This design was run with modified .lib files in place of the original ASAP7 PDK's. Gate delays, capacitances and power were changed (see the excerpt below), so these are not the results of the original ASAP7. The PDK's .lef, .gds and wire RC files are unchanged.

**src/rtl/mercury_uop_scoreboard.sv**
```systemverilog
// Issue-stage scoreboard: holds one decoded uop, blocks it on RAW/WAW against a
// per-register busy table, and releases it downstream once its operands are clean.

module mercury_uop_busy_cell (
    input  logic clk,
    input  logic rst_n,
    input  logic flush,
    input  logic set,
    input  logic clr,
    output logic busy
);
    // Set wins over clear: the issuing writer is younger than the one retiring.
    always_ff @(posedge clk or negedge rst_n) begin
        if (!rst_n)     busy <= 1'b0;
        else if (flush) busy <= 1'b0;
        else if (set)   busy <= 1'b1;
        else if (clr)   busy <= 1'b0;
    end
endmodule

module mercury_uop_scoreboard #(
    parameter int NUM_LREG    = 32,
    parameter int STALL_CNT_W = 16
) (
    input  logic                   clk,
    input  logic                   rst_n,
    input  logic                   flush,
    input  logic                   in_valid,
    output logic                   in_ready,
    input  logic [14:0]            in_uop,
    input  logic                   in_rs1_ren,
    input  logic                   in_rs2_ren,
    input  logic                   in_rd_wen,
    output logic                   out_valid,
    input  logic                   out_ready,
    output logic [14:0]            out_uop,
    output logic                   out_rd_wen,
    input  logic                   wb_valid,
    input  logic [4:0]             wb_ldst,
    output logic [NUM_LREG-1:0]    busy_vec,
    output logic [STALL_CNT_W-1:0] stall_cnt
);
    typedef struct packed {
        logic [4:0] lsrc1;
        logic [4:0] lsrc2;
        logic [4:0] ldst;
    } uop_info_t;

    uop_info_t           hold_uop;
    logic                hold_ren1, hold_ren2, hold_wen, hold_valid;
    logic [NUM_LREG-1:0] wb_mask, eff_busy;
    logic                raw, waw, hazard, in_fire, out_fire;

    always_comb begin
        wb_mask = '0;
        if (wb_valid) wb_mask = NUM_LREG'(1) << wb_ldst;
        eff_busy    = busy_vec & ~wb_mask;
        eff_busy[0] = 1'b0;
    end

    assign raw       = (hold_ren1 & eff_busy[hold_uop.lsrc1]) |
                       (hold_ren2 & eff_busy[hold_uop.lsrc2]);
    assign waw       = hold_wen & eff_busy[hold_uop.ldst];
    assign hazard    = raw | waw;

    assign out_valid = hold_valid & ~hazard & ~flush;
    assign out_fire  = out_valid & out_ready;
    assign in_ready  = (~hold_valid | out_fire) & ~flush;
    assign in_fire   = in_valid & in_ready;

    assign out_uop    = hold_uop;
    assign out_rd_wen = hold_wen;

    always_ff @(posedge clk or negedge rst_n) begin
        if (!rst_n) begin
            hold_valid <= 1'b0;
            hold_uop   <= '0;
            hold_ren1  <= 1'b0;
            hold_ren2  <= 1'b0;
            hold_wen   <= 1'b0;
        end else if (flush) begin
            hold_valid <= 1'b0;
        end else if (in_fire) begin
            hold_valid <= 1'b1;
            hold_uop   <= in_uop;
            hold_ren1  <= in_rs1_ren;
            hold_ren2  <= in_rs2_ren;
            hold_wen   <= in_rd_wen;
        end else if (out_fire) begin
            hold_valid <= 1'b0;
        end
    end

    always_ff @(posedge clk or negedge rst_n) begin
        if (!rst_n)
            stall_cnt <= '0;
        else if (hold_valid && hazard && !flush && !(&stall_cnt))
            stall_cnt <= stall_cnt + 1'b1;
    end

    for (genvar r = 0; r < NUM_LREG; r++) begin : g_busy
        logic set_r;
        // x0 is hardwired clean, so it never gets a set.
        assign set_r = (r != 0) && out_fire && hold_wen && (hold_uop.ldst == 5'(r));
        mercury_uop_busy_cell u_cell (
            .clk   (clk),
            .rst_n (rst_n),
            .flush (flush),
            .set   (set_r),
            .clr   (wb_mask[r]),
            .busy  (busy_vec[r])
        );
    end
endmodule

```
**config.mk**
```make
export PLATFORM = asap7
export DESIGN_NAME = mercury_uop_scoreboard
export DESIGN_NICKNAME = d
export VERILOG_FILES = /design/src/rtl/mercury_uop_scoreboard.sv
export SDC_FILE = /design/constraint.sdc
export NUM_CORES = 1
export LEC_CHECK = 0
export ABC_AREA = 1
export BUFFER_PORTS_ARGS = -buffer_cell BUFx2_ASAP7_75t_R
export CORE_MARGIN = 2
export CORE_UTILIZATION = 53
export CORNER = TC
export CTS_CLUSTER_DIAMETER = 15
export DETAILED_ROUTE_END_ITERATION = 16
export GPL_ROUTABILITY_DRIVEN = 0
export GPL_TIMING_DRIVEN = 0
export PLACE_DENSITY = 0.81
export SLEW_MARGIN = 10
export SYNTH_ARGS = -nofsm -noshare
export SYNTH_HDL_FRONTEND = slang
export SYNTH_HIERARCHICAL = 1
export SYNTH_MINIMUM_KEEP_SIZE = 0
export SYNTH_SLANG_ARGS = --single-unit
export TC_NLDM_LIB_FILES = /design/modified/asap7sc7p5t_AO_RVT_TT_nldm_211120.lib /design/modified/asap7sc7p5t_INVBUF_RVT_TT_nldm_220122.lib /design/modified/asap7sc7p5t_OA_RVT_TT_nldm_211120.lib /design/modified/asap7sc7p5t_SIMPLE_RVT_TT_nldm_211120.lib /design/modified/asap7sc7p5t_SEQ_RVT_TT_nldm_220123.lib
```
**constraint.sdc**
```tcl
# times in ps, capacitances in fF
create_clock -name clk -period 631 [get_ports clk]
set_input_delay 63.1 -clock clk [delete_from_list [all_inputs] [get_ports clk]]
set_output_delay 63.1 -clock clk [all_outputs]
set_load 10 [all_outputs]
```
**asap7_excerpts/config.mk**
```make
# From asap7/config.mk (excerpt)
# A value set with ?= is a default, which the design's own settings replace.
export DONT_USE_CELLS          = *x1p*_ASAP7* *xp*_ASAP7*
export DONT_USE_CELLS          += SDF* ICG*
export PLACE_DENSITY ?= 0.60
export MIN_ROUTING_LAYER       ?= M2
export MIN_CLK_ROUTING_LAYER   ?= M4
export MAX_ROUTING_LAYER       ?= M7
```
**asap7_excerpts/tech.lef**
```lef
# From asap7/lef/asap7_tech_1x_201209.lef (excerpt)
LAYER M1
  TYPE ROUTING ;
  DIRECTION VERTICAL ;
  PITCH 0.036 ;
  WIDTH 0.018 ;
END M1
LAYER M2
  TYPE ROUTING ;
  DIRECTION HORIZONTAL ;
  WIDTH 0.018 ;
  PITCH 0.045 0.036 ;
END M2
LAYER M3
  TYPE ROUTING ;
  DIRECTION VERTICAL ;
  PITCH 0.036 ;
  WIDTH 0.018 ;
END M3
LAYER M4
  TYPE ROUTING ;
  DIRECTION HORIZONTAL ;
  PITCH 0.048 ;
  WIDTH 0.024 ;
END M4
LAYER M5
  TYPE ROUTING ;
  DIRECTION VERTICAL ;
  PITCH 0.048 ;
  WIDTH 0.024 ;
END M5
LAYER M6
  TYPE ROUTING ;
  DIRECTION HORIZONTAL ;
  PITCH 0.064 ;
  WIDTH 0.032 ;
END M6
LAYER M7
  TYPE ROUTING ;
  DIRECTION VERTICAL ;
  PITCH 0.064 ;
  WIDTH 0.032 ;
  TYPE ROUTING ;
  DIRECTION VERTICAL ;
END M7
# From asap7/lef/asap7sc7p5t_28_R_1x_220121a.lef (excerpt)
SITE asap7sc7p5t
  CLASS CORE ;
  SIZE 0.054 BY 0.270 ;
END asap7sc7p5t
```
**asap7_excerpts/setRC.tcl**
```tcl
# From asap7/setRC.tcl (excerpt)
# Resistance in kohm and capacitance in fF, per um of wire. Final timing uses extracted values instead.
set_layer_rc -layer M2 -resistance 4.62311E-02 -capacitance 1.84542E-01
set_layer_rc -layer M3 -resistance 3.63251E-02 -capacitance 1.53955E-01
set_layer_rc -layer M4 -resistance 2.03083E-02 -capacitance 1.89434E-01
set_layer_rc -layer M5 -resistance 1.93005E-02 -capacitance 1.71593E-01
set_layer_rc -layer M6 -resistance 1.18619E-02 -capacitance 1.76146E-01
set_layer_rc -layer M7 -resistance 1.25311E-02 -capacitance 1.47030E-01
set_wire_rc -signal -resistance 3.23151E-02 -capacitance 1.73323E-01
set_wire_rc -clock -resistance 5.13971E-02 -capacitance 1.44549E-01
```
**asap7_excerpts/modified/cells.lib**
```liberty
/* Modified .lib (not the original ASAP7 values) */
/* Excerpt of the modified library that the flow read. It holds, for a selection of cell families,
   the type with the most total area after synthesis of the first run. Some cells of the worst setup
   path after layout of the first run are included. Delay tables are given for some arcs of that
   path, cut to the rows and columns near its slews and loads. The other tables are samples, cut to
   their first index points. All files have the units and conditions of the first. Other cells,
   attributes and tables are omitted. */
/* /design/modified/asap7sc7p5t_AO_RVT_TT_nldm_211120.lib (modified) */
library (asap7sc7p5t_AO_RVT_TT_nldm_211120) {
  delay_model : table_lookup;
  capacitive_load_unit (1,ff);
  leakage_power_unit : "1pW";
  time_unit : "1ps";
  voltage_unit : "1V";
  nom_voltage : 0.7;
  lu_table_template (delay_template_7x7_x1) {
    variable_1 : input_net_transition;
    variable_2 : total_output_net_capacitance;
  }
  cell (AO21x1_ASAP7_75t_R) {
    area : 0.08748;
    leakage_power () {
      value : 55.8132;
    }
    pin (Y) {
      direction : output;
      function : "(A1 * A2) + (B)";
      max_capacitance : 46.08;
      timing () {
        related_pin : "A1";
        timing_sense : positive_unate;
        timing_type : combinational;
        cell_rise (delay_template_7x7_x1) {
          index_1 ("5, 10, 20");
          index_2 ("0.72, 1.44");
          values ( \
            "16.9968, 20.3328", \
            "18.1262, 21.4606", \
            "20.2007, 23.5387" \
          );
        }
      }
    }
    pin (A1) {
      direction : input;
      capacitance : 0.761754;
    }
    pin (A2) {
      direction : input;
      capacitance : 0.780927;
    }
    pin (B) {
      direction : input;
      capacitance : 0.78191;
    }
  }
}
/* /design/modified/asap7sc7p5t_INVBUF_RVT_TT_nldm_220122.lib (modified) */
library (asap7sc7p5t_INVBUF_RVT_TT_nldm_211120) {
  lu_table_template (delay_template_7x7_x1) {
    variable_1 : input_net_transition;
    variable_2 : total_output_net_capacitance;
  }
  power_lut_template (power_template_7x7_x1) {
    variable_1 : input_transition_time;
    variable_2 : total_output_net_capacitance;
  }
  cell (BUFx2_ASAP7_75t_R) {
    area : 0.0729;
    leakage_power () {
      value : 80.4913;
    }
    pin (Y) {
      direction : output;
      function : "A";
      max_capacitance : 92.16;
      timing () {
        related_pin : "A";
        timing_sense : positive_unate;
        timing_type : combinational;
        cell_fall (delay_template_7x7_x1) {
          index_1 ("10, 20");
          index_2 ("2.88, 5.76, 11.52");
          values ( \
            "23.2247, 28.4881, 38.1668", \
            "26.8191, 32.0155, 41.7962" \
          );
        }
      }
    }
    pin (A) {
      direction : input;
      capacitance : 0.507565;
    }
  }
  cell (INVx1_ASAP7_75t_R) {
    area : 0.04374;
    leakage_power () {
      value : 50.1356;
    }
    pin (Y) {
      direction : output;
      function : "!A";
      max_capacitance : 46.08;
      timing () {
        related_pin : "A";
        timing_sense : negative_unate;
        timing_type : combinational;
        cell_fall (delay_template_7x7_x1) {
          index_1 ("10, 20, 40, 80");
          index_2 ("1.44, 2.88, 5.76, 11.52, 23.04, 46.08");
          values ( \
            "6.90853, 10.089, 16.4215, 29.0775, 54.4417, 105.14", \
            "9.09452, 12.5132, 18.834, 31.5513, 56.8035, 107.511", \
            "12.1194, 16.7166, 23.8333, 36.4854, 61.6961, 112.323", \
            "16.1282, 22.5737, 32.0569, 46.2646, 71.5074, 122.07" \
          );
        }
      }
      internal_power () {
        related_pin : "A";
        rise_power (power_template_7x7_x1) {
          index_1 ("5, 10");
          index_2 ("0.72, 1.44, 2.88");
          values ( \
            "0.127655, 0.130995, 0.133251", \
            "0.122049, 0.1252, 0.126165" \
          );
        }
      }
    }
    pin (A) {
      direction : input;
      capacitance : 0.781109;
    }
  }
}
/* /design/modified/asap7sc7p5t_OA_RVT_TT_nldm_211120.lib (modified) */
library (asap7sc7p5t_OA_RVT_TT_nldm_211120) {
  lu_table_template (delay_template_7x7_x1) {
    variable_1 : input_net_transition;
    variable_2 : total_output_net_capacitance;
  }
  power_lut_template (power_template_7x7_x1) {
    variable_1 : input_transition_time;
    variable_2 : total_output_net_capacitance;
  }
  cell (OAI21x1_ASAP7_75t_R) {
    area : 0.11664;
    leakage_power () {
      value : 99.4604;
    }
    pin (Y) {
      direction : output;
      function : "(!A1 * !A2) + (!B)";
      max_capacitance : 46.08;
      timing () {
        related_pin : "A2";
        timing_sense : negative_unate;
        timing_type : combinational;
        cell_fall (delay_template_7x7_x1) {
          index_1 ("40, 80");
          index_2 ("1.44, 2.88, 5.76, 11.52");
          values ( \
            "16.4278, 21.3162, 29.9736, 45.8377", \
            "21.0962, 27.2413, 37.5169, 55.0796" \
          );
        }
      }
      internal_power () {
        related_pin : "B";
        when : "(!A1 * A2)";
        rise_power (power_template_7x7_x1) {
          index_1 ("5, 10");
          index_2 ("0.72, 1.44, 2.88");
          values ( \
            "0.544026, 0.549869, 0.559258", \
            "0.528179, 0.538762, 0.542608" \
          );
        }
      }
    }
    pin (A1) {
      direction : input;
      capacitance : 1.27926;
    }
    pin (A2) {
      direction : input;
      capacitance : 1.09537;
    }
    pin (B) {
      direction : input;
      capacitance : 1.43829;
    }
  }
}
/* /design/modified/asap7sc7p5t_SIMPLE_RVT_TT_nldm_211120.lib (modified) */
library (asap7sc7p5t_SIMPLE_RVT_TT_nldm_211120) {
  lu_table_template (delay_template_7x7_x1) {
    variable_1 : input_net_transition;
    variable_2 : total_output_net_capacitance;
  }
  cell (AND2x2_ASAP7_75t_R) {
    area : 0.08748;
    leakage_power () {
      value : 122.825;
    }
    pin (Y) {
      direction : output;
      function : "(A * B)";
      max_capacitance : 92.16;
      timing () {
        related_pin : "A";
        timing_sense : positive_unate;
        timing_type : combinational;
        cell_rise (delay_template_7x7_x1) {
          index_1 ("5, 10, 20");
          index_2 ("1.44, 2.88");
          values ( \
            "21.78, 25.7962", \
            "23.1376, 27.1417", \
            "25.7251, 29.7224" \
          );
        }
      }
    }
    pin (A) {
      direction : input;
      capacitance : 0.570325;
    }
    pin (B) {
      direction : input;
      capacitance : 0.62106;
    }
  }
  cell (NAND2x1_ASAP7_75t_R) {
    area : 0.08748;
    leakage_power () {
      value : 53.8289;
    }
    pin (Y) {
      direction : output;
      function : "(!A) + (!B)";
      max_capacitance : 46.08;
    }
    pin (A) {
      direction : input;
      capacitance : 1.00008;
    }
    pin (B) {
      direction : input;
      capacitance : 1.00023;
    }
  }
  cell (NAND2x2_ASAP7_75t_R) {
    area : 0.1458;
    pin (Y) {
      direction : output;
      function : "(!A) + (!B)";
      max_capacitance : 92.16;
      timing () {
        related_pin : "B";
        timing_sense : negative_unate;
        timing_type : combinational;
        cell_rise (delay_template_7x7_x1) {
          index_1 ("20, 40");
          index_2 ("11.52, 23.04, 46.08");
          values ( \
            "37.4394, 62.5434, 112.365", \
            "45.7929, 70.6696, 120.319" \
          );
        }
      }
    }
    pin (A) {
      direction : input;
      capacitance : 1.94127;
    }
    pin (B) {
      direction : input;
      capacitance : 2.05992;
    }
  }
  cell (NOR2x1_ASAP7_75t_R) {
    area : 0.08748;
    leakage_power () {
      value : 72.2153;
    }
    pin (Y) {
      direction : output;
      function : "(!A * !B)";
      max_capacitance : 46.08;
      timing () {
        related_pin : "B";
        timing_sense : negative_unate;
        timing_type : combinational;
        cell_rise (delay_template_7x7_x1) {
          index_1 ("20, 40, 80");
          index_2 ("0.72, 1.44, 2.88, 5.76");
          values ( \
            "13.6285, 17.566, 24.0015, 36.5153", \
            "17.3999, 22.6594, 30.9253, 43.7865", \
            "22.0893, 29.2574, 40.2939, 57.5744" \
          );
        }
      }
    }
    pin (A) {
      direction : input;
      capacitance : 1.15156;
    }
    pin (B) {
      direction : input;
      capacitance : 1.16976;
    }
  }
  cell (OR3x1_ASAP7_75t_R) {
    area : 0.08748;
    leakage_power () {
      value : 56.3083;
    }
    pin (Y) {
      direction : output;
      function : "(A) + (B) + (C)";
      max_capacitance : 46.08;
      timing () {
        related_pin : "A";
        timing_sense : positive_unate;
        timing_type : combinational;
        cell_rise (delay_template_7x7_x1) {
          index_1 ("5, 10, 20");
          index_2 ("0.72, 1.44");
          values ( \
            "14.5021, 17.8378", \
            "16.3286, 19.658", \
            "19.4624, 22.7999" \
          );
        }
      }
    }
    pin (A) {
      direction : input;
      capacitance : 0.668405;
    }
    pin (B) {
      direction : input;
      capacitance : 0.62496;
    }
    pin (C) {
      direction : input;
      capacitance : 0.625283;
    }
  }
  cell (TIEHIx1_ASAP7_75t_R) {
    area : 0.04374;
    leakage_power () {
      value : 0.780381;
    }
    pin (H) {
      direction : output;
      function : "1";
    }
  }
  cell (XOR2x2_ASAP7_75t_R) {
    area : 0.16038;
    leakage_power () {
      value : 124.433;
    }
    pin (Y) {
      direction : output;
      function : "(A * !B) + (!A * B)";
      max_capacitance : 92.16;
      timing () {
        related_pin : "A";
        timing_sense : positive_unate;
        timing_type : combinational;
        when : "!B";
        cell_rise (delay_template_7x7_x1) {
          index_1 ("5, 10");
          index_2 ("1.44, 2.88, 5.76");
          values ( \
            "13.6624, 15.9795, 19.9506", \
            "14.3779, 16.6934, 20.6644" \
          );
        }
      }
    }
    pin (A) {
      direction : input;
      capacitance : 1.06817;
    }
    pin (B) {
      direction : input;
      capacitance : 1.12756;
    }
  }
}
/* /design/modified/asap7sc7p5t_SEQ_RVT_TT_nldm_220123.lib (modified) */
library (asap7sc7p5t_SEQ_RVT_TT_nldm_220123) {
  lu_table_template (delay_template_7x7) {
    variable_1 : input_net_transition;
    variable_2 : total_output_net_capacitance;
  }
  power_lut_template (passive_power_template_7x1) {
    variable_1 : input_transition_time;
  }
  cell (DFFASRHQNx1_ASAP7_75t_R) {
    area : 0.37908;
    leakage_power () {
      value : 271.242;
    }
    pin (QN) {
      direction : output;
      function : "IQN";
      max_capacitance : 46.08;
      timing () {
        related_pin : "CLK";
        timing_sense : non_unate;
        timing_type : rising_edge;
        cell_rise (delay_template_7x7) {
          index_1 ("20, 40, 80");
          index_2 ("1.44, 2.88, 5.76");
          values ( \
            "68.3408, 77.8042, 93.4587", \
            "74.516, 83.9915, 99.6504", \
            "83.2877, 92.7633, 108.422" \
          );
        }
      }
    }
    pin (CLK) {
      direction : input;
      capacitance : 0.50456;
      internal_power () {
        when : "(!D * !RESETN * !SETN * !QN)";
        rise_power (passive_power_template_7x1) {
          index_1 ("5, 10, 20");
          values ( \
            "0.368479, 0.364469, 0.357735" \
          );
        }
      }
    }
    pin (D) {
      direction : input;
      capacitance : 0.61223;
    }
    pin (RESETN) {
      direction : input;
      capacitance : 0.806371;
    }
    pin (SETN) {
      direction : input;
      capacitance : 1.1766;
    }
    ff (IQN,IQNN) {
      clear : "!SETN";
      clocked_on : "CLK";
      next_state : "!D";
      preset : "!RESETN";
    }
  }
}
```
# results with the modified .lib
# ---- Yosys cells after proc, flatten, opt, wreduce, memory -nomap -nowiden
# Index checks and enable logic that the tools add are counted.
dict set report totals {
  elab_cells 269
  romBits 0
  ff_bits 67
  n_memories 0
  ramBits 0
  latch_bits 0
  in_bits 29
}
dict set report op_classes {
  addsub 1
  div_mod_pow 0
  n_reduce_logical 72
  shifts 1
  bitwise_logic 16
  muxes 105
  eq_ne 31
  order_cmp 3
  n_mul 0
}
# op n
set op_table {}
lappend op_table {{1-bit two-way mux} 101}
lappend op_table {{3-bit nonzero test} 32}
lappend op_table {{5-bit == test (second input constant)} 16}
lappend op_table {{5-bit by 4-bit == test with 1-bit output (second input constant)} 8}
lappend op_table {{1-bit logical AND} 35}
lappend op_table {{32-bit AND} 1}
lappend op_table {{32-bit two-way mux} 1}
lappend op_table {{32-bit inverter} 1}
lappend op_table {{1-bit by 5-bit << shifter with 32-bit output (first input constant)} 1}
lappend op_table {{5-bit by 3-bit == test with 1-bit output (second input constant)} 4}
lappend op_table {{5-bit by 6-bit less-than comparator with 1-bit output (second input constant)} 3}
lappend op_table {{16-bit by 1-bit adder with 16-bit output (second input constant)} 1}
lappend op_table {{16-bit AND reduction} 1}
lappend op_table {{1-bit binary-select mux with 5-bit select} 3}
lappend op_table {{5-bit by 2-bit == test with 1-bit output (second input constant)} 2}
lappend op_table {{1-bit AND} 8}
lappend op_table {{5-bit by 1-bit == test with 1-bit output (second input constant)} 1}
lappend op_table {{1-bit inverter} 3}
lappend op_table {{1-bit bitwise OR} 3}
lappend op_table {{1-bit zero test} 2}
lappend op_table {{2-bit AND reduction} 1}
lappend op_table {{2-bit nonzero test} 1}

# ---- Logic depth before layout (Yosys ltp)
# Gate-level depths: netlist of the first run.
dict set report logic_depth {
  depth_word 18
  depth_mapped 23
}

# ---- Modules after synthesis
# The synthesis of the first run kept the hierarchy.
# mod n_inst cells_per_inst area_each_um2 seq_area_each_um2
set modules_own_cells {}
lappend modules_own_cells {mercury_uop_scoreboard 1 553 63.540 13.268}
lappend modules_own_cells {mercury_uop_busy_cell 32 8 0.816 0.379}

# ---- Worst setup path after synthesis of the first run
# OpenSTA, ideal clock, no wires.
dict set report synth_timing {
  path_kind {reg2reg}
  from {reg hold_uop (netlist bit out_uop[1])}
  to {reg g_busy[10].u_cell.busy}
  arrival_time_ps 515.6
  path_stages_with_launch 21
  n_path_buf 0
  path_slack_ps 94.9
  t_required_ps 610.5
  path_cell_list {DFFASRHQNx1 INVx1 NOR2x1 INVx1 NOR2x1 INVx1 OAI22x1 NOR2x1 NAND2x1 OAI21x1 NOR2x2 NOR2x2 NAND3x2 NOR2x1 NAND3x1 INVx2 AND2x2 INVx2 OAI21x1 NAND2x1 INVx1}
}
dict set report synth_between {
  elab_chain_cells 12
  elab_cells_between_ends 14
}
# element line
set synth_rtl {}
lappend synth_rtl {{start: declaration} 49} ;# uop_info_t hold_uop;
lappend synth_rtl {{start signal: assignment} 85} ;# hold_uop <= in_uop;
lappend synth_rtl {{1-bit binary-select mux with 5-bit select} 63} ;# assign waw = hold_wen & eff_busy[hold_uop.ldst];
lappend synth_rtl {{1-bit two-way mux (implied by the code)} 63}
lappend synth_rtl {{1-bit AND} 63}
lappend synth_rtl {{1-bit bitwise OR} 64} ;# assign hazard = raw | waw;
lappend synth_rtl {{1-bit inverter} 66} ;# assign out_valid = hold_valid & ~hazard & ~flush;
lappend synth_rtl {{1-bit AND (2 in a row)} 66}
lappend synth_rtl {{1-bit AND} 67} ;# assign out_fire = out_valid & out_ready;
lappend synth_rtl {{1-bit logical AND} 104} ;# assign set_r = (r != 0) && out_fire && hold_wen && (hold_uop.ldst == 5'(r));
lappend synth_rtl {{1-bit logical AND *} 104}
lappend synth_rtl {{net g_busy[10].set_r} 102} ;# logic set_r;
lappend synth_rtl {{1-bit two-way mux} 16} ;# else if (set) busy <= 1'b1;
lappend synth_rtl {{1-bit two-way mux} 15} ;# else if (flush) busy <= 1'b0;
lappend synth_rtl {{end signal: assignment} 15}
lappend synth_rtl {{end signal: assignment} 16}
lappend synth_rtl {{end signal: assignment} 17} ;# else if (clr) busy <= 1'b0;
lappend synth_rtl {{end: declaration} 10} ;# output logic busy
# Mark *: on every way through the listed nets, which the timed path passes. The rest lies on a longest branch. The select of a mux whose other input is x is not followed.
# A chain may end at the register's enable or synchronous reset.

# ---- Final worst setup path of the first run
dict set report layout_timing {
  from {reg hold_uop (netlist bit out_uop[1])}
  to {out in_ready}
}
dict set report layout_between {
  elab_chain_cells 10
}
# element line
set layout_rtl {}
lappend layout_rtl {{1-bit binary-select mux with 5-bit select} 63}
lappend layout_rtl {{1-bit two-way mux (implied by the code)} 63}
lappend layout_rtl {{1-bit AND} 63}
lappend layout_rtl {{1-bit bitwise OR} 64}
lappend layout_rtl {{1-bit inverter} 66}
lappend layout_rtl {{1-bit AND (2 in a row)} 66}
lappend layout_rtl {{1-bit AND} 67}
lappend layout_rtl {{1-bit bitwise OR} 68} ;# assign in_ready = (~hold_valid | out_fire) & ~flush;
lappend layout_rtl {{1-bit AND} 68}
lappend layout_rtl {{end: declaration} 29} ;# output logic in_ready,
# Every way passes these cells. The select of a mux whose other input is x is not followed.

# ---- The excerpt's cells in the synthesized netlist of the first run
# cell n area_um2
set synth_cell_usage {}
lappend synth_cell_usage {DFFASRHQNx1 67 25.398}
lappend synth_cell_usage {OAI21x1 141 16.446}
lappend synth_cell_usage {INVx1 209 9.142}
lappend synth_cell_usage {NOR2x1 78 6.823}
lappend synth_cell_usage {NAND2x1 63 5.511}
lappend synth_cell_usage {AND2x2 36 3.149}
lappend synth_cell_usage {AO21x1 23 2.012}
lappend synth_cell_usage {XOR2x2 12 1.925}
lappend synth_cell_usage {TIEHIx1 33 1.443}
lappend synth_cell_usage {BUFx2 12 0.875}
lappend synth_cell_usage {NAND2x2 5 0.729}
lappend synth_cell_usage {OR3x1 4 0.350}
lappend synth_cell_usage {{types not in the excerpt (23)} 126 15.863}
lappend synth_cell_usage {total 809 89.667}

# ---- Slew, load and delay along the final worst setup path of the first run
# With extracted wires. A load is pins plus wire; the timer also models wire resistance, so a delay can differ from the table's value at that load.
dict set report layout_launch {
  path_kind {reg2out}
  launch_clk_at_ps 66.4
}
# cell arc edge_in_out wire_delay_in_ps in_slew_ps output_load_fF cell_delay_ps t_out_ps
set layout_arcs {}
lappend layout_arcs {DFFASRHQNx1 {CLK -> QN} {rise -> rise} 0.0 26.9 4.35 87.8 154.1}
lappend layout_arcs {INVx1 {A -> Y} {rise -> fall} 0.3 59.3 3.41 21.0 175.4}
lappend layout_arcs {NOR2x1 {B -> Y} {fall -> rise} 0.1 25.0 4.42 32.1 207.6}
lappend layout_arcs {INVx1 {A -> Y} {rise -> fall} 0.8 55.3 11.89 40.1 248.5}
lappend layout_arcs {NOR2x1 {B -> Y} {fall -> rise} 1.6 62.8 1.02 22.7 272.8}
lappend layout_arcs {INVx1 {A -> Y} {rise -> fall} 0.1 27.9 3.99 16.5 289.4}
lappend layout_arcs {OAI22x1 {B2 -> Y} {fall -> rise} 0.2 22.7 1.24 19.1 308.8}
lappend layout_arcs {NOR2x1 {B -> Y} {rise -> fall} 0.1 25.9 1.08 16.0 324.9}
lappend layout_arcs {NAND2x1 {B -> Y} {fall -> rise} 0.1 15.9 1.34 16.1 341.1}
lappend layout_arcs {OAI21x1 {A1 -> Y} {rise -> fall} 0.1 22.8 2.51 16.2 357.5}
lappend layout_arcs {NOR2x2 {B -> Y} {fall -> rise} 0.2 29.5 2.52 18.9 376.6}
lappend layout_arcs {NOR2x2 {A -> Y} {rise -> fall} 0.3 23.1 3.57 20.4 397.3}
lappend layout_arcs {NAND3x2 {A -> Y} {fall -> rise} 0.2 22.2 3.33 21.7 419.3}
lappend layout_arcs {OAI21x1 {A2 -> Y} {rise -> fall} 0.2 41.7 3.74 24.0 443.5}
lappend layout_arcs {NAND2x2 {B -> Y} {fall -> rise} 0.5 31.7 14.08 46.9 490.8}
lappend layout_arcs {INVx4 {A -> Y} {rise -> fall} 0.8 79.8 2.68 10.9 502.5}
lappend layout_arcs {BUFx2 {A -> Y} {fall -> fall} 0.1 13.2 10.28 36.4 538.9}
dict set report layout_capture {
  arrival_time_ps 540.2
  t_required_ps 567.9
  path_slack_ps 27.7
}

# results with the modified .lib
==> results.json, run 1 <==
{
  "drc_errors": 0,
  "async_flop_share": 1.00,
  "cap_violations": 0,
  "vias_per_cell": 6.28,
  "hold_path_class": "input pin to asynchronous set/reset pin",
  "ys_ff_latch": 67,
  "netlist_instances": 809,
  "clk_pin_slew_ps": 27,
  "io_pins": 95,
  "numCtsBuffers": 9,
  "vdd_drop_max_uv": 1700,
  "yosys_warnings": 64,
  "htreeDepth": 3,
  "grt_pass1_wl_um": 3180,
  "synthToLayoutAreaGrowth_pct": 14.7,
  "mostFrequentLayoutCell": "INVx1",
  "cp-end-kind": "primary output",
  "insertion_delay_ps": 67,
  "period_minus_slack_ps": 603,
  "synth_cell_type_count": 35,
  "pwr_density_cell_nw_per_um2": 4690,
  "grt_start_max_net_pins": 39,
  "fmax_ghz": 1.66,
  "gr-total-overflow": 0,
  "cts-root-buf": "BUFx4",
  "hold_viol_final": 0,
  "synth_area_leaders": "DFFASRHQNx1, OAI21x1, INVx1",
  "final_cell_mix": "INVx1, OAI21x1, BUFx2, NOR2x1",
  "hpwl_um": 1670,
  "worstPathRequired_ps": 568,
  "fp-row-count": 47,
  "cp_max_fo": 10,
  "yosys.area.top_type": "DFFASRHQNx1",
  "whs_ps": 0.102,
  "ys_seq_area_frac": 0.283,
  "rsz0062_at_grt": "no",
  "synth_flop_cell": "DFFASRHQNx1",
  "wire_per_inst_um": 1.91,
  "min_period_over_period": 0.956,
  "m3WireLength_um": 993,
  "cts_tree": "built",
  "setup_violations": 0,
  "clock_path_buffers": 2,
  "wl_m4_um": 222,
  "initial_core_util": 0.547,
  "max_slew_margin": 0.475,
  "drtIter0Drc": 93,
  "syn_area_um2": 89.7,
  "first_global_vias": 6196,
  "final_layout_size_suffix_gt1_frac": 0.258,
  "synth_top_area_share": 0.283,
  "routed_wl_um": 2000,
  "route.vias.total": 6564,
  "crit_type": "flip-flop to primary output",
  "avgSynthCellArea_um2": 0.111,
  "clock-sinks": 67,
  "nets": 975,
  "cp-start-kind": "flip-flop",
  "die_h_um": 17.0,
  "globalRouteTotalUtil": 0.0870,
  "cts-resized-gates": 0,
  "die_x_um": 17.0,
  "place_ws_ps": 51.8,
  "cts-hold-fix-buffers": 0,
  "leakagePower_nw": 59.8,
  "setup_tns_ps": 0,
  "dr.pass1.iters": 4,
  "num_antenna_cells": 0,
  "worst_pin_slew_ps": 168,
  "ant_nets": 0,
  "crit_arrival_ps": 540,
  "layout_setup_ws_ps": 27.7,
  "outcome": "finished, final reports clean",
  "wl_m2_um": 675,
  "finalClockSkew_ps": 4.89,
  "port_buffers": 91,
  "finish.utilization": 0.628,
  "cts_setup_buffers": 0,
  "final-max-slew-violation-count": 0,
  "dieArea_um2": 289,
  "coreArea_um2": 164
}
==> worst max-delay path, cell delays in order (launching register included) <==
cell and delay [ps]:
DFFASRHQNx1 88, INVx1 21, NOR2x1 32, INVx1 40
NOR2x1 23, INVx1 17, OAI22x1 19, NOR2x1 16
NAND2x1 16, OAI21x1 16, NOR2x2 19, NOR2x2 20
NAND3x2 22, OAI21x1 24, NAND2x2 47, INVx4 11
BUFx2 36
==> per-stage QoR <==
| stage | instance area (µm²) | power [mW] | std cells |
|---|---|---|---|
| floorplan | 91.2 | 0.346 | 843 |
| global placement | 101 | 0.380 | 1028 |
| detailed placement | 101 | 0.383 | 1029 |
| CTS | 103 | 0.484 | 1045 |
| global route | 103 | 0.497 | 1045 |
| finish | 103 | 0.482 | 1045 |
==> cells in the mapped netlist (3+ instances only) <==
| cell type | n |
|---|---|
| NAND2x2 | 5 |
| OA21x2 | 3 |
| INVx2 | 37 |
| NOR3x1 | 9 |
| DFFASRHQNx1 | 67 |
| AOI21x1 | 16 |
| NOR2x1 | 78 |
| OAI21x1 | 141 |
| NOR2x2 | 8 |
| OR3x1 | 4 |
| AO21x1 | 23 |
| OAI22x1 | 11 |
| AND2x2 | 36 |
| NAND3x1 | 5 |
| AND3x1 | 4 |
| XOR2x2 | 12 |
| NAND3x2 | 12 |
| INVx1 | 209 |
| BUFx2 | 12 |
| TIEHIx1 | 33 |
| AND4x1 | 3 |
| NAND2x1 | 63 |
==> sequential cells by signal, summed over array words and instances (netlist names) <==
signal              count
out_rd_wen              1
out_uop                15
hold_ren1               1
hold_ren2               1
g_busy.u_cell/busy     32
hold_valid              1
stall_cnt              16
==> report_power, final <==
| part | internal (mW) | switching (mW) | leakage (nW) | total [mW] |
|---|---|---|---|---|
| Sequential | 0.139 | 0.0113 | 9.80 | 0.150 |
| Clock | 0.0471 | 0.0566 | 1.61 | 0.104 |
| Combinational | 0.0705 | 0.158 | 48.4 | 0.228 |
==> path summary, 6_finish.rpt <==
kind | start | endpoint | slack, ps | cells after the start
max in group asynchronous | rst_n | out_uop[10]$_DFFE_PN0P_ | 538 | 2
hold / removal | rst_n | g_busy[0].u_cell/busy$_DFFE_PN0P_ | 0.1 | 1
setup / recovery | out_uop[1]$_DFFE_PN0P_ | in_ready | 28 | 16
min in group clk | in_rs1_ren | hold_ren1$_DFFE_PN0P_ | 5 | 3
setup reg to reg | out_uop[1]$_DFFE_PN0P_ | g_busy[6].u_cell/busy$_DFFE_PN0P_ | 68 | 20
hold reg to reg | hold_ren1$_DFFE_PN0P_ | hold_ren1$_DFFE_PN0P_ | 68 | 3
==> metal layers <==
metal  track usage  up-vias  part of all wire
M7               0        -                 0
M6               0        0                 0
M5          0.0350        0             0.054
M4          0.0306       81              0.11
M3           0.178      402              0.50
M2           0.181     3501              0.34
M1               -     2580                 -
==> cells by family (layout without fill, tap and decap cells) <==
group,after synthesis,after routing,synth area share
buffers and inverters,267,375,0.150
other,34,68,0.0166
XOR/XNOR,12,12,0.0215
flip-flops,67,67,0.283
AND/OR/NAND/NOR,230,230,0.272
AO/OA/AOI/OAI,199,199,0.257
==> layout make-up <==
class                      count  area (µm²)
clock buffer                  10        1.36
sequential                    67        25.4
timing repair buffer          92        7.09
tie                           68        2.97
buffer                        18        1.90
clock inverter                 6       0.496
tap                           94        2.74
inverter                     249        11.5
fill                         958        60.9
multi-input combinational    441        49.3
(Power assumes the default switching activity.)
==> run 2: changes to the inputs <==
Settings changed: BUFFER_PORTS_ARGS -buffer_cell BUFx2_ASAP7_75t_R to default, DONT_BUFFER_PORTS from default to 1, PLACE_DENSITY 0.81 to 0.76.
# results with the modified .lib
==> run 2 against run 1 <==
Compared with the run above:
- sequential share of layout area grew 1.2 points
- critical path depth shrank 3
- combinational power shrank 6%
- global-route usage is essentially flat
- non-clock buffer count shrank 67
- first-iteration DRC count grew 24%
- fmax shrank 0.93%
- clock skew is essentially flat
- worst setup slack lost 5.6 ps
- final cell count shrank 6.4%
- cell area shrank 4.5%
- total power grew 0.34%
- highest routed layer unchanged
==> results.json, run 2 (synthesis results as in run 1) <==
{
  "outcome": "finished, final reports clean",
  "ant_nets": 0,
  "initial_core_util": 0.547,
  "gr-total-overflow": 0,
  "cts_tree": "built",
  "cts-root-buf": "BUFx4",
  "final_layout_size_suffix_gt1_frac": 0.204,
  "vias_per_cell": 6.50,
  "hold_viol_final": 0,
  "nets": 908,
  "grt_pass1_wl_um": 3120,
  "first_global_vias": 5847,
  "die_h_um": 17.0,
  "regMostFlops": "g_busy.u_cell/busy",
  "finalClockSkew_ps": 4.84,
  "final-max-slew-violation-count": 0,
  "hold_path_class": "input pin to flip-flop",
  "port_buffers": 0,
  "fin_cells": 978,
  "crit_arrival_ps": 546,
  "io_pins": 95,
  "cap_violations": 0,
  "numCtsBuffers": 9,
  "cp_max_fo": 10,
  "coreArea_um2": 164,
  "dr.pass1.iters": 4,
  "htreeDepth": 3,
  "clock_path_buffers": 2,
  "power_frac_seq": 0.311,
  "finish.utilization": 0.600,
  "dieArea_um2": 289,
  "vdd_drop_max_uv": 1940,
  "min_period_over_period": 0.965,
  "placedCellCount": 937,
  "mostFrequentLayoutCell": "INVx1",
  "power.internal_mw": 0.258,
  "crit_type": "flip-flop to primary output",
  "fp-row-count": 47,
  "worstPathRequired_ps": 568,
  "pwr_density_cell_nw_per_um2": 4930,
  "max_slew_margin": 0.522,
  "drc_errors": 0,
  "clock-sinks": 67,
  "rsz0062_at_grt": "no",
  "setup_tns_ps": 0,
  "cts_setup_buffers": 0,
  "clk_pin_slew_ps": 29,
  "die_x_um": 17.0,
  "worst_pin_slew_ps": 153,
  "switching_share": 0.466,
  "routed_wl_um": 2080,
  "globalRouteTotalUtil": 0.0873,
  "final_cell_mix": "INVx1, OAI21x1, NOR2x1, DFFASRHQNx1, TIEHIx1",
  "power.combinational.fraction": 0.445,
  "cp-end-kind": "primary output",
  "num_antenna_cells": 0,
  "grt_start_max_net_pins": 68,
  "period_minus_slack_ps": 609,
  "synthToLayoutAreaGrowth_pct": 9.56,
  "p_clk_frac": 0.245,
  "route.vias.total": 6361,
  "setup_violations": 0,
  "drtIter0Drc": 115,
  "wire_per_inst_um": 2.13,
  "fmax_ghz": 1.64,
  "hpwl_um": 1630,
  "insertion_delay_ps": 66,
  "power_switching_mw": 0.226,
  "largest_reg_flops": 32,
  "cp-start-kind": "flip-flop",
  "leakagePower_nw": 55.5
}
-- run 2: cell count changes in the layout (fill, tap and decap cells not counted), sizes merged --
cell,delta
INV,-2
BUF,-66
CKINVDC,+1
-- run 2: layout make-up --
| class | instances | area (µm²) |
|---|---|---|
| Clock buffer | 11 | 1.68 |
| Tie cell | 68 | 2.97 |
| Timing Repair Buffer | 25 | 1.92 |
| Sequential cell | 67 | 25.4 |
| Fill cell | 967 | 65.5 |
| Multi-Input combinational cell | 441 | 49.3 |
| Tap cell | 94 | 2.74 |
| Inverter | 249 | 11.6 |
| Clock inverter | 5 | 0.714 |
| Buffer | 18 | 1.90 |
-- run 2: worst max-delay path, cell delays in order, from the launching register on --
cell and delay (ps):
DFFASRHQNx1 84, BUFx2 48, INVx1 75, AOI21x1 33
NOR2x1 22, OAI21x1 12, NOR2x1 20, NOR2x1 23
NOR2x2 20, NOR2x2 19, NAND3x2 22, OAI21x1 22
NAND2x2 47, INVx4 22
-- run 2: power groups by stage --
stage	combinational (mW)	sequential, mW	clock (mW)
final	0.215	0.150	0.118
after global routing	0.223	0.151	0.123
after CTS	0.214	0.150	0.119
after detailed placement	0.208	0.154	0
after global placement	0.208	0.154	0
after floorplan	0.193	0.153	0
-- run 2: through the flow --
stage          area, µm²  power, mW  worst slack [ps]  hold WS [ps]
2_1_floorplan       91.2      0.346              94.9          39.6
3_3_place_gp        93.9      0.362              40.1          42.0
3_5_place_dp        93.9      0.363              34.8          42.4
4_1_cts             97.9      0.484              12.6         0.890
5_1_grt             98.2      0.498              2.40         0.515
6_report            98.2      0.484              22.0          1.36
-- run 2: routing by layer --
metal	up-vias	GRT usage	wire [µm]
M7	-	0	0
M3	406	0.183	1040
M2	3428	0.178	685
M4	81	0.0336	248
M5	0	0.0293	102
M6	0	0	0
M1	2446	-	-
-- run 2: repair_timing --
| action | in CTS | in global routing |
|---|---|---|
| hold buffers | 21 | 4 |
| hold endpoints to repair | 92 | 4 |
| setup endpoints to repair | 0 | 1 |
-- run 2: worst paths after layout --
| kind | end | startpoint | depth (start not counted) | slack (ps) |
|---|---|---|---|---|
| setup / recovery | in_ready | out_uop[10]$_DFFE_PN0P_ | 13 | 22 |
| hold / removal | g_busy[28].u_cell/busy$_DFFE_PN0P_ | flush | 3 | 1 |
| setup reg to reg | g_busy[13].u_cell/busy$_DFFE_PN0P_ | out_uop[10]$_DFFE_PN0P_ | 18 | 36 |
| hold reg to reg | hold_ren1$_DFFE_PN0P_ | hold_ren1$_DFFE_PN0P_ | 3 | 70 |
| max in group asynchronous | out_uop[13]$_DFFE_PN0P_ | rst_n | 2 | 570 |
| min in group asynchronous | g_busy[0].u_cell/busy$_DFFE_PN0P_ | rst_n | 2 | 13 |
==> run 3: changes to the inputs <==
==> constraint.sdc (replaced) <==
# times in ps, capacitances in fF
create_clock -name clk -period 631 [get_ports clk]
set_input_delay 94.65 -clock clk [delete_from_list [all_inputs] [get_ports clk]]
set_output_delay 94.65 -clock clk [all_outputs]
set_load 10 [all_outputs]
# results with the modified .lib
==> run 3 against run 2 <==
Compared with the run above:
- die area unchanged
- sequential share of layout area up 0.33 points
- first-iteration DRC count up 17%
- register-to-register slack better by 23 ps
- non-clock buffer count down 17
- sequential power about the same
- worst setup slack better by 18 ps
- utilization down 0.75 points
- cell area down 1.2%
- count of clock-buffer cells in the layout unchanged
- highest routed layer unchanged
==> results.json, run 3 (synthesis results as in run 1) <==
{
  "route.vias.total": 6219,
  "min_from": "in_rd_wen",
  "die_x_um": 17.0,
  "insertion_delay_ps": 66,
  "coreArea_um2": 164,
  "final_cell_mix": "INVx1, OAI21x1, NOR2x1, DFFASRHQNx1, TIEHIx1",
  "globalRouteTotalUtil": 0.0875,
  "period_minus_slack_ps": 591,
  "r2r-start": "out_uop[1]$_DFFE_PN0P_",
  "io_pins": 95,
  "regMostFlops": "g_busy.u_cell/busy",
  "worst_pin_slew_ps": 176,
  "cp_max_fo": 6,
  "clk_pin_slew_ps": 29,
  "synthToLayoutAreaGrowth_pct": 8.20,
  "layout_setup_ws_ps": 39.7,
  "drc_errors": 0,
  "placedCellCount": 937,
  "setup_violations": 0,
  "cap_violations": 0,
  "crit_arrival_ps": 497,
  "grt_start_max_net_pins": 36,
  "numCtsBuffers": 9,
  "vias_per_cell": 6.47,
  "whs_ps": 19.8,
  "cp-start-kind": "flip-flop",
  "critPathSlowestCell": "DFFASRHQNx1",
  "crit_top_cell": "NOR2x1",
  "fin_cells": 961,
  "cp_top_family": "simple AND/OR/NAND/NOR gates",
  "fmax_ghz": 1.69,
  "finalClockSkew_ps": 5.18,
  "max_stage_delay_ps": 86,
  "hold_path_class": "input pin to flip-flop",
  "finalInstanceArea_um2": 97.0,
  "power_mw": 0.482,
  "clock_path_buffers": 2,
  "initial_core_util": 0.547,
  "dr.pass1.iters": 4,
  "largest_reg_flops": 32,
  "r2r-end": "g_busy[13].u_cell/busy$_DFFE_PN0P_",
  "nets": 891,
  "clock-sinks": 67,
  "vdd_drop_max_uv": 1930,
  "finish.utilization": 0.592,
  "worst-path-stages": 14,
  "ant_nets": 0,
  "num_antenna_cells": 0,
  "final_layout_size_suffix_gt1_frac": 0.191,
  "hold_viol_final": 0,
  "cts-root-buf": "BUFx4",
  "fill_cells": 980,
  "placed_area_um2": 93.9,
  "rrSetupSlack_ps": 59,
  "routed_wl_um": 2020,
  "place_ws_ps": 34.8,
  "port_buffers": 0,
  "min_to": "out_rd_wen$_DFFE_PN0P_",
  "crit_type": "flip-flop to primary output",
  "final-max-slew-violation-count": 0,
  "worstPathRequired_ps": 536,
  "cp-end-kind": "primary output",
  "setup_tns_ps": 0,
  "wire_per_inst_um": 2.11,
  "crit_chain": "BUFx3, NOR2x1, INVx1, NOR2x1, AO21x1, NOR2x1, NAND2x1, OAI21x1, NOR2x2, NOR2x2, NAND3x2, OAI21x1, NAND2x2, INVx4",
  "cts_tree": "built",
  "rr_worst_depth": 19,
  "leakagePower_nw": 54.9,
  "grt_pass1_wl_um": 3120,
  "dieArea_um2": 289,
  "outcome": "finished, final reports clean",
  "drtIter0Drc": 134,
  "cp_num_buf_inv": 3,
  "die_h_um": 17.0,
  "hpwl_um": 1630,
  "whs_path_depth": 2,
  "max_slew_margin": 0.451,
  "fp-row-count": 47,
  "gr-total-overflow": 0,
  "rsz0062_at_grt": "no",
  "min_period_over_period": 0.937,
  "mostFrequentLayoutCell": "INVx1",
  "htreeDepth": 3,
  "pwr_density_cell_nw_per_um2": 4970,
  "first_global_vias": 5768
}
run 3: cell types whose count changed in the layout (fill, tap and decap cells not counted):
cell	change
BUFx2	-21
BUFx3	+5
BUFx8	-1
INVx1	-3
INVx2	+3
run 3: per-layer routing:
layer / global-route usage / part of all wire / wire [µm] / vias up
M7: 0 / 0 / 0 / -
M6: 0 / 0 / 0 / 0
M5: 0.0313 / 0.057 / 115 / 0
M4: 0.0344 / 0.12 / 239 / 93
M3: 0.182 / 0.50 / 1010 / 367
M2: 0.178 / 0.33 / 659 / 3346
M1: - / - / - / 2413
run 3: what timing repair did:
action / 4_1_cts / 5_1_grt
endpoints found under the setup margin: 1 / 1
gates resized for setup: 3 / 2
pin swaps: 0 / 1
setup buffers: 0 / 5
endpoints found under the hold margin: 19 / 0
hold buffers: 3 / 0
gates cloned: 0 / 0
run 3: worst max path at each step:
stage,slack [ps],from,to
finish,40,out_uop[1]$_DFFE_PN0P_,in_ready
global route,20,out_uop[1]$_DFFE_PN0P_,in_ready
CTS,4,out_uop[1]$_DFFE_PN0P_,in_ready
detailed placement,35,out_uop[1]$_DFFE_PN0P_,g_busy[9].u_cell/busy$_DFFE_PN0P_
global placement,40,out_uop[1]$_DFFE_PN0P_,g_busy[9].u_cell/busy$_DFFE_PN0P_
floorplan,94,wb_ldst[0],g_busy[3].u_cell/busy$_DFFE_PN0P_
run 3: power by group:
group | total, mW | internal (mW) | switching, mW
registers | 0.150 | 0.139 | 0.0108
logic | 0.213 | 0.0597 | 0.153
clock network | 0.119 | 0.0587 | 0.0601
run 3: area by class of cell:
| type | instances | area, µm² | area share |
|---|---|---|---|
| buffer | 18 | 1.90 | 0.0195 |
| inverter | 249 | 11.6 | 0.120 |
| clock buffer | 11 | 1.68 | 0.0173 |
| clock inverter | 5 | 0.714 | 0.00736 |
| sequential | 67 | 25.4 | 0.262 |
| tap | 94 | 2.74 | 0.0283 |
| timing repair buffer | 8 | 0.656 | 0.00676 |
| multi-input combinational | 441 | 49.3 | 0.509 |
| tie | 68 | 2.97 | 0.0307 |
